`src/rtl/rgb_pwm_pkg.sv`:
```
// Shared types and constants for the RGB PWM fader: FSM states, default
// parameters and the 8-bit gamma table used when RGB_PWM_FADER_GAMMA_EN is set.
package rgb_pwm_pkg;

   typedef enum logic [0:0] {
      StIdle,
      StFade
   } state_e;

   localparam int unsigned DefPwmBits = 8;
   localparam int unsigned DefFadeDiv = 1024;

   // Monotonic perceptual curve; endpoints pinned so full off/on are preserved.
   localparam logic [7:0] GammaLut [256] = '{
        0,   0,   0,   0,   0,   0,   0,   0,   0,   0,   0,   0,   0,   0,   0,   0,
        0,   0,   0,   0,   0,   0,   0,   0,   0,   0,   0,   0,   1,   1,   1,   1,
        1,   1,   1,   1,   1,   1,   1,   1,   1,   2,   2,   2,   2,   2,   2,   2,
        2,   3,   3,   3,   3,   3,   3,   3,   4,   4,   4,   4,   4,   5,   5,   5,
        5,   6,   6,   6,   6,   7,   7,   7,   7,   8,   8,   8,   9,   9,   9,  10,
       10,  10,  11,  11,  11,  12,  12,  13,  13,  13,  14,  14,  15,  15,  16,  16,
       17,  17,  18,  18,  19,  19,  20,  20,  21,  21,  22,  22,  23,  24,  24,  25,
       25,  26,  27,  27,  28,  29,  29,  30,  31,  32,  32,  33,  34,  35,  35,  36,
       37,  38,  39,  39,  40,  41,  42,  43,  44,  45,  46,  47,  48,  49,  50,  50,
       51,  52,  54,  55,  56,  57,  58,  59,  60,  61,  62,  63,  64,  66,  67,  68,
       69,  70,  72,  73,  74,  75,  77,  78,  79,  81,  82,  83,  85,  86,  87,  89,
       90,  92,  93,  95,  96,  98,  99, 101, 102, 104, 105, 107, 109, 110, 112, 114,
      115, 117, 119, 120, 122, 124, 126, 127, 129, 131, 133, 135, 137, 138, 140, 142,
      144, 146, 148, 150, 152, 154, 156, 158, 160, 162, 164, 167, 169, 171, 173, 175,
      177, 180, 182, 184, 186, 189, 191, 193, 196, 198, 200, 203, 205, 208, 210, 213,
      215, 218, 220, 223, 225, 228, 231, 233, 236, 239, 241, 244, 247, 249, 252, 255
   };

endpackage

```
`src/rtl/rgb_gamma_lut.sv`:
```
// Combinational 8-bit gamma ROM backed by the package table.
module rgb_gamma_lut
   import rgb_pwm_pkg::*;
(
   input  logic [7:0] idx_i,
   output logic [7:0] val_o
);

   always_comb begin
      val_o = GammaLut[idx_i];
   end

endmodule

```
`src/rtl/rgb_pwm_fader.sv`:
```
// Three-channel LED PWM with linear colour fading and period-aligned duty updates.
// Define RGB_PWM_FADER_GAMMA_EN to map duties through the gamma LUT (PWM_BITS must be 8).
module rgb_pwm_fader
   import rgb_pwm_pkg::*;
#(
   parameter int unsigned PWM_BITS = DefPwmBits,
   parameter int unsigned FADE_DIV = DefFadeDiv
) (
   input  logic                clk,
   input  logic                rst,
   input  logic                cmd_valid,
   output logic                cmd_ready,
   input  logic [PWM_BITS-1:0] cmd_r,
   input  logic [PWM_BITS-1:0] cmd_g,
   input  logic [PWM_BITS-1:0] cmd_b,
   output logic                busy,
   output logic                led_r,
   output logic                led_g,
   output logic                led_b
);

   localparam int unsigned PreW = (FADE_DIV > 1) ? $clog2(FADE_DIV) : 1;
   localparam logic [PreW-1:0] PreMax = PreW'(FADE_DIV - 1);
   localparam logic [PWM_BITS-1:0] CntMax = '1;

   // Channel index 0 = red, 1 = green, 2 = blue.
   state_e                     state_q, state_d;
   logic [2:0][PWM_BITS-1:0]   cur_q, cur_d;
   logic [2:0][PWM_BITS-1:0]   tgt_q, tgt_d;
   logic [2:0][PWM_BITS-1:0]   duty_q, duty_d;
   logic [2:0][PWM_BITS-1:0]   duty_src;
   logic [2:0][PWM_BITS-1:0]   cur_step;
   logic [2:0][PWM_BITS-1:0]   cmd;
   logic [PWM_BITS-1:0]        cnt_q, cnt_d;
   logic [PreW-1:0]            pre_q, pre_d;
   logic [2:0]                 led_q, led_d;
   logic                       fade_tick;

   assign cmd = {cmd_b, cmd_g, cmd_r};

`ifdef RGB_PWM_FADER_GAMMA_EN
   if (PWM_BITS != 8) begin : g_bad_width
      $error("rgb_pwm_fader: gamma LUT requires PWM_BITS == 8");
   end

   for (genvar c = 0; c < 3; c++) begin : g_gamma
      rgb_gamma_lut u_lut (
         .idx_i (cur_q[c]),
         .val_o (duty_src[c])
      );
   end
`else
   assign duty_src = cur_q;
`endif

   assign fade_tick = (state_q == StFade) && (pre_q == PreMax);

   // One LSB toward target; equality holds, so no overshoot or wrap.
   always_comb begin
      cur_step = cur_q;
      for (int c = 0; c < 3; c++) begin
         if (cur_q[c] < tgt_q[c]) begin
            cur_step[c] = cur_q[c] + 1'b1;
         end else if (cur_q[c] > tgt_q[c]) begin
            cur_step[c] = cur_q[c] - 1'b1;
         end
      end
   end

   always_comb begin
      state_d = state_q;
      tgt_d   = tgt_q;
      cur_d   = cur_q;
      pre_d   = pre_q;
      unique case (state_q)
         StIdle: begin
            if (cmd_valid) begin
               tgt_d = cmd;
               pre_d = '0;
               if (cmd != cur_q) begin
                  state_d = StFade;
               end
            end
         end
         StFade: begin
            if (fade_tick) begin
               pre_d = '0;
               cur_d = cur_step;
               if (cur_step == tgt_q) begin
                  state_d = StIdle;
               end
            end else begin
               pre_d = pre_q + 1'b1;
            end
         end
         default: state_d = StIdle;
      endcase
   end

   assign cmd_ready = (state_q == StIdle);
   assign busy      = (state_q == StFade);

   // Duty only reloads on the last count so a period is never cut short.
   always_comb begin
      cnt_d  = cnt_q + 1'b1;
      duty_d = (cnt_q == CntMax) ? duty_src : duty_q;
      for (int c = 0; c < 3; c++) begin
         led_d[c] = (cnt_q < duty_q[c]);
      end
   end

   always_ff @(posedge clk or posedge rst) begin
      if (rst) begin
         state_q <= StIdle;
         cur_q   <= '0;
         tgt_q   <= '0;
         duty_q  <= '0;
         cnt_q   <= '0;
         pre_q   <= '0;
         led_q   <= '0;
      end else begin
         state_q <= state_d;
         cur_q   <= cur_d;
         tgt_q   <= tgt_d;
         duty_q  <= duty_d;
         cnt_q   <= cnt_d;
         pre_q   <= pre_d;
         led_q   <= led_d;
      end
   end

   assign led_r = led_q[0];
   assign led_g = led_q[1];
   assign led_b = led_q[2];

endmodule
```
`config.mk`:
```
export PLATFORM = ihp-sg13g2
export DESIGN_NAME = rgb_pwm_fader
export DESIGN_NICKNAME = d
export VERILOG_FILES = /design/src/rtl/rgb_pwm_pkg.sv /design/src/rtl/rgb_gamma_lut.sv /design/src/rtl/rgb_pwm_fader.sv
export SDC_FILE = /design/constraint.sdc
export NUM_CORES = 1
export LEC_CHECK = 0
export BUFFER_PORTS_ARGS = -buffer_cell sg13g2_buf_2
export CAP_MARGIN = 10
export CORE_UTILIZATION = 55
export DETAILED_ROUTE_END_ITERATION = 10
export HOLD_SLACK_MARGIN = 0.15
export PLACE_DENSITY = 0.74
export SLEW_MARGIN = 15
export SYNTH_ARGS = -nofsm -noshare
export SYNTH_HDL_FRONTEND = slang
export SYNTH_SLANG_ARGS = --single-unit
```
`constraint.sdc`:
```
create_clock -name clk -period 3.1 [get_ports clk]
set_input_delay 0.93 -clock clk [delete_from_list [all_inputs] [get_ports clk]]
set_output_delay 0.93 -clock clk [all_outputs]
set_load 0.02 [all_outputs]
```
==> summary.md, run 1 <==
| Metric | Value |
|---|---|
| Flops & latches, synth | 94 |
| Tapcell Cnt | 0 |
| Min-delay src | cnt_q[2]$_DFF_PP0_ |
| Class of the worst hold path | register to register |
| Total core area | 0.0199 mm2 |
| Synth cell count leaders | dfrbpq_1 (94), nand2_1 (58), o21ai_1 (55) |
| Post-CTS resize count | 0 |
| Slew HR | approximately 82% |
| Placed Cells | 736 |
| Failing checks | max-fanout violations |
| Fin. max-slew vios | 0 |
| Top-level I/O count | 32 |
| Initial drt markers | around 520 |
| Top FF cell, synth | dfrbpq_1 |
| FMAX | approximately 0.44 GHz |
| H-tree depth | 4 |
| Sequential cell area | between 0.004 and 0.005 mm2 |
| Final Hold Viols | 0 |
| CP max FO | 8 |
| Number of setup violations in the final report | 0 |
| Post-DRT Antenna Nets | 0 |
| Metal3 WL | about 8600 um |
| Post-synthesis instance area | between 0.01 and 0.015 mm2 |
| Clock Skew | roughly 29 ps |
| DP Wirelength | approximately 16000 um |
| CTS tree | done |
| Count leader, synth | dfrbpq_1 |
| Multi-input gate area | a little under 0.006 mm2 |
| Die H | 178 um |
| Root buffer cell | buf_8 |
| Routability cong. | roughly 0.48 |
| Sum Neg Setup Slack | 0 ps |
| Gr ovfl total | 0 |
| Die ar. | between 0.03 and 0.04 mm2 |
| Register-to-register setup slack | 820 ps |
| Max-fanout violation count | 1 |
| Crit path launch type | register |
| Clock sink count | 94 |
| Setup Buffers After CTS | 0 |
| Crit path from | cur_q[22]$_DFFE_PP0P_ |
| Distinct cells, synth | 35 |
| Seq/Total Area, Yosys | slightly above 40% |
| Num rows | 37 |
| RSZ-0062 raised after global routing | no |
| Final Instance Count excl. Fillers | ~760 |
| Synth top area share | ~41% |
| Tcrit/Tclk final | between 70% and 80% |
| Reg2reg start | cur_q[22]$_DFFE_PP0P_ |
| Residual DRC | 0 |
| Vias in the first global route | roughly 5000 |
| Initial antenna violation count | 0 |
| Final Critical Period | between 2000 and 2500 ps |
| Post-CTS Hold Buffers | 0 |
| FILL cells | around 1000 |
| Setup Crit Path Kind | register to register |
| CP max-delay cell | dfrbpq_1 |
| Worst-Margin Slew | around 450 ps |
| DR vias/cell | about 7 |
| Area grow syn2layout | 7.17% |
| Avg Cell Area, Syn | between 15 and 20 um2 |
| VDD IR max | 0.00762 V |
| Crit path DAT | roughly 2400 ps |
| Share of layout cells above drive strength 1 | under 10% |
| Critical-path cell list | xor2_1 -> or4_1 -> o21ai_1 -> buf_1 -> mux2_2 -> xnor2_1 -> nand4_1 -> nor4_1 -> and3_1 -> a22oi_1 |
| CTS Buf Count | 17 |
| Vias | ~5200 |
| CTS Buffer Depth | 2 |
| Drt pass-1 iters | 5 |
| Critical path required time | approximately 3300 ps |
| Fin nets | 782 |
| Setup crit end kind | register |
| Synthesized Nets | around 740 |
| Clk slew on worst S/H paths | around 30 ps |
| Routed len/inst | 27.4 um |
| Pin count of the biggest net entering global routing | 17 |
| PortBufs | 31 |
| Synth Warn # | 1 |
| First-pass GRT wire length | between 30000 and 40000 um |
| Max layer used | Metal5 |
| GRT Total Usage | approximately 9.2% |
| Largest stage delay on the critical path | 290 ps |
| Initial Util | a little under three fifths |
| Die width | around 180 um |
| Area contributors post-synth | dfrbpq_1 (41%), mux2_1 (7.6%), xor2_1 (6.1%) |
| Synth area leader | dfrbpq_1 |
| Power Density | about 240 mW/mm2 |
| P_leak | between 500 and 600 nW |
| Post-synthesis cell count | slightly above 700 |
| Max_cap viols | 0 |
| N_diodes | 0 |
| DRT Metal2 WL | ~11000 um |
| Status | finished, violations left |
| Worst skew pair latency | between 300 and 400 ps |
| Routed wire length | 20700 um |
| Metal4 wire length | 1300 um |
-- worst max-delay path: cells and delay by family, from the launching register on --
kind	cells	cell delay [ps]
mux	1	220
simple gates	4	790
buf+inv	1	230
flops	1	290
compound gates	2	340
xor+xnor	2	270
-- per-stage QoR --
stage / cell area (um2) / worst slack [ps] / util [%] / hold WS, ps / total power [W]
floorplan: 11200 / 341 / - / 268 / 0.00174
global placement: 11300 / 1020 / 56.6 / 282 / 0.00178
detailed placement: 11300 / 922 / 56.6 / 291 / 0.00178
CTS: 12000 / 898 / 60.5 / 301 / 0.00292
global route: 12000 / 651 / 60.5 / 258 / 0.00299
finish: 12000 / 818 / 60.5 / 297 / 0.00290
-- layout make-up --
class | instances | area share (%)
clock buffers | 17 | 6.24
clock inverters | 2 | 0.0906
multi-input cells | 538 | 48.9
flip-flops and latches | 94 | 38.3
repair buffers | 80 | 5.36
inverters | 24 | 1.09
-- path summary, 6_finish.rpt --
| path | endpoint | depth (start not counted) |
|---|---|---|
| min in group asynchronous | duty_q[14]$_DFFE_PP0P_ | 2 |
| max in group asynchronous | cur_q[3]$_DFFE_PP0P_ | 5 |
| hold / removal | cnt_q[2]$_DFF_PP0_ | 1 |
| setup / recovery | busy$_DFF_PP0_ | 10 |
| hold reg to reg | cnt_q[2]$_DFF_PP0_ | 1 |
| setup reg to reg | busy$_DFF_PP0_ | 10 |
-- power by group --
group | internal [W] | total [W] | switching [W]
sequential | 0.00163 | 0.00165 | 0.0000127
combinational | 0.0000538 | 0.000123 | 0.0000694
clock | 0.000775 | 0.00113 | 0.000360
total | 0.00246 | 0.00290 | 0.000442
-- flip-flops by register name, indices dropped and copies added, names as in the netlist --
signal and flops:
led_q 3, tgt_q 24, busy 1, cnt_q 8, cur_q 24, pre_q 10
duty_q 24
-- per-layer routing --
metal   vias up  track usage (%)
Metal1     2600                -
Metal3      229             13.6
Metal4        2            0.229
Metal5        -                0
Metal2     2329             24.3
-- logic make-up after synthesis --
group / synth area share (%)
mux: 8.14
buf+inv: 6.52
flops: 41.1
xor+xnor: 10.1
simple gates: 23.7
compound gates: 10.5
-- layout by cell type (no fill, tap or decap) --
cell type,netlist,routed
xor2_1,47,47
xnor2_1,31,31
nor4_2,1,1
nand3_1,35,35
o21ai_1,55,55
nor4_1,19,19
buf_8,9,1
and3_1,3,3
a21o_1,12,12
nor2_1,54,54
or4_1,6,6
nor3_1,14,14
nor2b_1,21,21
a21oi_1,33,33
a221oi_1,11,11
mux2_2,3,3
a22oi_1,6,6
or3_1,1,1
or3_2,1,1
inv_1,24,26
nand2_1,58,58
buf_1,39,45
or4_2,1,1
nor2b_2,1,1
buf_16,1,16
nand2b_1,40,40
nand3b_1,5,5
and4_1,9,9
mux2_1,47,47
dfrbpq_1,94,94
or2_1,2,2
buf_2,5,35
nand4_1,13,13
and2_1,9,9
Note: power is estimated with default switching activity, not from simulation.
==> run 2, diff against run 1 <==
clock period = 2.1 ns   (was 3.1 ns; I/O delays follow)
==> run 2 against run 1 <==
Against the previous run: the flow still finishes with violations (max-fanout violations); largest power group unchanged; combinational power increased by 56%; first-iteration DRC count decreased by 2.7%; clock power increased by 50%; sequential cell count unchanged; power increased by 49%; highest routed layer unchanged; critical path depth increased by 2; global-route usage increased by 0.36 points; clock skew decreased by 9.1 ps; sequential power increased by 47%; worst hold slack about the same; clock-buffer cell count unchanged; worst setup slack got worse by 700 ps; critical endpoint unchanged.
==> summary.md, run 2 (synthesis gave the netlist of run 1 again) <==
| Metric | Value |
|---|---|
| Final Hold Viols | 0 |
| Final Critical Period | 1980 ps |
| Setup crit end kind | register |
| Pin count of the biggest net entering global routing | 17 |
| Dpl ws | -7.68 ps |
| Die H | 178 um |
| Initial antenna violation count | 0 |
| Top Registers | cur_q x24, duty_q x24, tgt_q x24 |
| Routability cong. | about 0.5 |
| FMAX | roughly 0.5 GHz |
| Setup Crit Path Kind | register to register |
| Fin nets | about 800 |
| Power Density | about 350 mW/mm2 |
| Tcrit/Tclk final | 94.5% |
| GRT Total Usage | under 10% |
| P_leak | between 500 and 600 nW |
| Status | finished, violations left |
| Number of setup violations in the final report | 0 |
| Die width | 178 um |
| Class of the worst hold path | register to register |
| CTS Buffer Depth | 2 |
| Share of layout cells above drive strength 1 | a little over 9% |
| H-tree depth | 4 |
| DR vias/cell | approximately 6.8 |
| Slew HR | 84.9% |
| Commonest non-fill, non-tap cells in the layout | dfrbpq_1 (93), buf_1 (70), nand2_1 (58), o21ai_1 (55), nor2_1 (54) |
| CTS tree | done |
| Crit path DAT | 2140 ps |
| Worst-Margin Slew | 378 ps |
| Routed len/inst | 28.0 um |
| Hold_ws | a little under 300 ps |
| Num rows | 37 |
| Fin. max-slew vios | 0 |
| Tapcell Cnt | 0 |
| Initial Util | 56.4% |
| Post-DRT Antenna Nets | 0 |
| Crit path launch type | register |
| DP Wirelength | 16800 um |
| Most common cell after layout, fill and taps aside | dfrbpq_1 |
| PortBufs | 31 |
| Vias in the first global route | 5130 |
| Clock Skew | a little under 20 ps |
| Area grow syn2layout | 9.61% |
| Routed wire length | 21900 um |
| Final Cell Area | approximately 0.012 mm2 |
| Max_cap viols | 0 |
| Total core area | 0.0199 mm2 |
| Failing checks | max-fanout violations |
| Root buffer cell | buf_8 |
| CP max FO | 7 |
| Clk slew on worst S/H paths | about 30 ps |
| N_diodes | 0 |
| CTS Buf Count | 17 |
| Register-to-register setup slack | between 100 and 150 ps |
| Max-fanout violation count | 1 |
| Residual DRC | 0 |
| VDD IR max | 0.0121 V |
| Total Power | 0.00432 W |
| Worst skew pair latency | between 300 and 400 ps |
| Critical path required time | around 2300 ps |
| First-pass GRT wire length | approximately 34000 um |
| Final setup margin | 115 ps |
| Dpl cell area | approximately 0.011 mm2 |
| Top-level I/O count | 32 |
| Sum Neg Setup Slack | 0 ps |
| Vias | about 5400 |
| Die ar. | 0.0316 mm2 |
| Drt pass-1 iters | 5 |
| Gr ovfl total | 0 |
| Initial drt markers | a little over 500 |
| Clock sink count | 94 |
==> run 2: changes by cell type in the layout (fill, tap and decap cells not counted), moves of 3 or more <==
cell,before,now
buf_1,45,70
buf_2,35,38
nor4_2,1,4
nor4_1,19,16
==> run 2: final timing paths <==
kind | from | end | cells past startpoint
min in group asynchronous | rst | led_q[1]$_DFF_PP0_ | 2
worst min register to register | pre_q[6]$_DFFE_PP0P_ | pre_q[6]$_DFFE_PP0P_ | 1
worst max-delay path | cur_q[19]$_DFFE_PP0P_ | busy$_DFF_PP0_ | 12
worst max register to register | cur_q[19]$_DFFE_PP0P_ | busy$_DFF_PP0_ | 12
worst min-delay path | pre_q[6]$_DFFE_PP0P_ | pre_q[6]$_DFFE_PP0P_ | 1
max in group asynchronous | rst | cur_q[13]$_DFFE_PP0P_ | 4
==> run 2: cell type report <==
type | count | area [um2]
fill | 1028 | 7580
inverter | 24 | 132
timing repair buffer | 109 | 867
clock buffer | 17 | 749
sequential | 94 | 4610
clock inverter | 2 | 10.9
multi-input combinational | 538 | 5920
==> run 2: per-layer routing <==
metal,GRT usage [%],share of wire [%],wire [um]
Metal2,25.5,52,11400
Metal3,14.0,41,9000
Metal4,0.0573,6.5,1420
Metal5,0,0.43,95
==> run 2: power breakdown <==
part	switching (W)	total, W	internal [W]
clock	0.000552	0.00170	0.00114
sequential	0.0000190	0.00243	0.00241
combinational	0.000108	0.000192	0.0000841
==> run 2: repair_timing <==
action,4_1_cts,5_1_grt
pin swaps,1,10
setup endpoints to repair,1,1
gates resized for setup,0,9
hold buffers,0,0
setup buffers,3,11
==> run 2: through the flow <==
step	utilization [%]	cells
after floorplan	-	711
after global placement	57.2	751
after detailed placement	57.2	751
after CTS	61.2	773
after global routing	61.9	784
final	61.9	784
==> run 2: critical path, cell delays in order, from the launching register on <==
cell      delay (ps)
dfrbpq_1         260
xor2_1           210
nor4_2            80
nor4_1           210
o21ai_1          120
buf_2            130
buf_1            130
mux2_1           180
xor2_1           110
nand2_1           60
nor4_1           140
and3_1           160
a22oi_1           60
==> run 3, diff against run 2 <==
CORE_MARGIN = 18   (was not set)
==> run 3 against run 2 <==
Against the previous run: the run still ends with max-fanout violations unresolved; via count down 1.0%; critical path depth decreased by 2; design area shrank 0.43%; die area grew 1.1%; clock-buffer cell count did not move; fmax is 0.75% higher; power is 0.52% lower; wire length decreased by 0.94%; sequential cell count is the same; clock skew fell by 8.8 ps; first-iteration DRC count down 33%; register-to-register slack is essentially flat; critical path type unchanged; critical endpoint unchanged; highest routed layer unchanged.
==> summary.md, run 3 (synthesis gave the netlist of run 1 again) <==
| Metric | Value |
|---|---|
| Drt pass-1 iters | 5 |
| Final Critical Period | a little under 2000 ps |
| Crit path DAT | roughly 2100 ps |
| Pin count of the biggest net entering global routing | 17 |
| DR vias/cell | around 6.8 |
| Root buffer cell | buf_8 |
| Clock Skew | about 11 ps |
| Tapcell Cnt | 0 |
| Power Density | 351 mW/mm2 |
| Critical path required time | 2260 ps |
| Total core area | a little under 0.02 mm2 |
| Routed len/inst | between 20 and 30 um |
| Post-DRT Antenna Nets | 0 |
| Clk slew on worst S/H paths | roughly 30 ps |
| Routability cong. | roughly 0.48 |
| Top-level I/O count | 32 |
| Initial Util | between 50% and 60% |
| P_leak | 549 nW |
| Die width | roughly 180 um |
| Class of the worst hold path | register to register |
| Dpl ws | 35.0 ps |
| Max_cap viols | 0 |
| Fin nets | 808 |
| FILL cells | approximately 1000 |
| Commonest non-fill, non-tap cells in the layout | dfrbpq_1 (94), buf_1 (66), nand2_1 (58), o21ai_1 (55), nor2_1 (54) |
| Status | finished, violations left |
| First-pass GRT wire length | roughly 35000 um |
| Vias in the first global route | about 5300 |
| CTS Buf Count | 17 |
| CTS tree | done |
| Final setup margin | 130 ps |
| Tcrit/Tclk final | 93.8% |
| Worst skew pair latency | about 300 ps |
| Worst-Margin Slew | around 370 ps |
| Number of setup violations in the final report | 0 |
| H-tree depth | 4 |
| Final Hold Viols | 0 |
| CP max FO | 7 |
| Vias | between 5000 and 6000 |
| Share of layout cells above drive strength 1 | 8.45% |
| Post-CTS Hold Buffers | 0 |
| DP Wirelength | approximately 17000 um |
| Num rows | 37 |
| Final core area utilization | around three fifths |
| Fin. max-slew vios | 0 |
| CTS Buffer Depth | 2 |
| Initial drt markers | around 340 |
| Crit path launch type | register |
| FMAX | roughly 0.5 GHz |
| Routed wire length | roughly 22000 um |
| Max-fanout violation count | 1 |
| Hold_ws | ~300 ps |
| GRT Total Usage | 9.53% |
| VDD IR max | roughly 0.0040 V |
| Top Registers | cur_q x24, duty_q x24, tgt_q x24 |
| Residual DRC | 0 |
| Most common cell after layout, fill and taps aside | dfrbpq_1 |
| Setup Crit Path Kind | register to register |
| Clock sink count | 94 |
| Area grow syn2layout | 9.14% |
| Failing checks | max-fanout violations |
| Slew HR | approximately 85% |
| PortBufs | 31 |
| Die H | 179 um |
| N_diodes | 0 |
| Setup crit end kind | register |
| Sum Neg Setup Slack | 0 ps |
| Die ar. | ~0.032 mm2 |
| Initial antenna violation count | 0 |
| Gr ovfl total | 0 |
-- run 3: final timing paths --
check / from / end / slack, ps / cells after the start
min: pre_q[4]$_DFFE_PP0P_ / pre_q[4]$_DFFE_PP0P_ / 300 / 1
max reg2reg: pre_q[0]$_DFFE_PP0P_ / busy$_DFF_PP0_ / 130 / 10
max in group asynchronous: rst / tgt_q[16]$_DFFE_PP0P_ / 1000 / 4
max: pre_q[0]$_DFFE_PP0P_ / busy$_DFF_PP0_ / 130 / 10
min reg2reg: pre_q[4]$_DFFE_PP0P_ / pre_q[4]$_DFFE_PP0P_ / 300 / 1
min in group asynchronous: rst / duty_q[15]$_DFFE_PP0P_ / 580 / 2
-- run 3: power by group --
group	total, W	internal (W)	switching (W)
registers	0.00243	0.00241	0.0000185
clock network	0.00168	0.00114	0.000535
logic	0.000187	0.0000825	0.000105
-- run 3: routing by layer --
metal	track usage, %	routed length [um]
Metal2	24.4	11100
Metal5	0	32
Metal3	14.3	9190
Metal4	0.582	1360
-- run 3: critical path: stages, from the launching register on --
cell and delay (ps):
dfrbpq_1 220, and3_1 220, and4_1 260, and4_1 210
o21ai_1 70, or4_1 190, a221oi_1 110, nand4_1 150
nor4_1 190, and3_1 150, a22oi_1 60
-- run 3: cell type report --
class                   instances  area [um2]  area share, %
inverters                      24         132           1.08
multi-input cells             538        5890           48.1
repair buffers                106         853           6.97
flip-flops and latches         94        4600           37.6
clock inverters                 2        10.9         0.0890
clock buffers                  17         749           6.12
-- run 3: what timing repair did --
| action | CTS | global route |
|---|---|---|
| setup buffers | 1 | 7 |
| resized for setup | 0 | 3 |
| pin swaps | 1 | 4 |
| setup endpoints to repair | 1 | 1 |
| cloned | 0 | 0 |
-- run 3: metrics by stage --
stage,total power (W),cells,cell area [um2]
global placement,0.00263,754,11400
CTS,0.00432,774,12200
finish,0.00429,781,12200
global route,0.00441,781,12200
floorplan,0.00257,711,11200
detailed placement,0.00263,754,11400
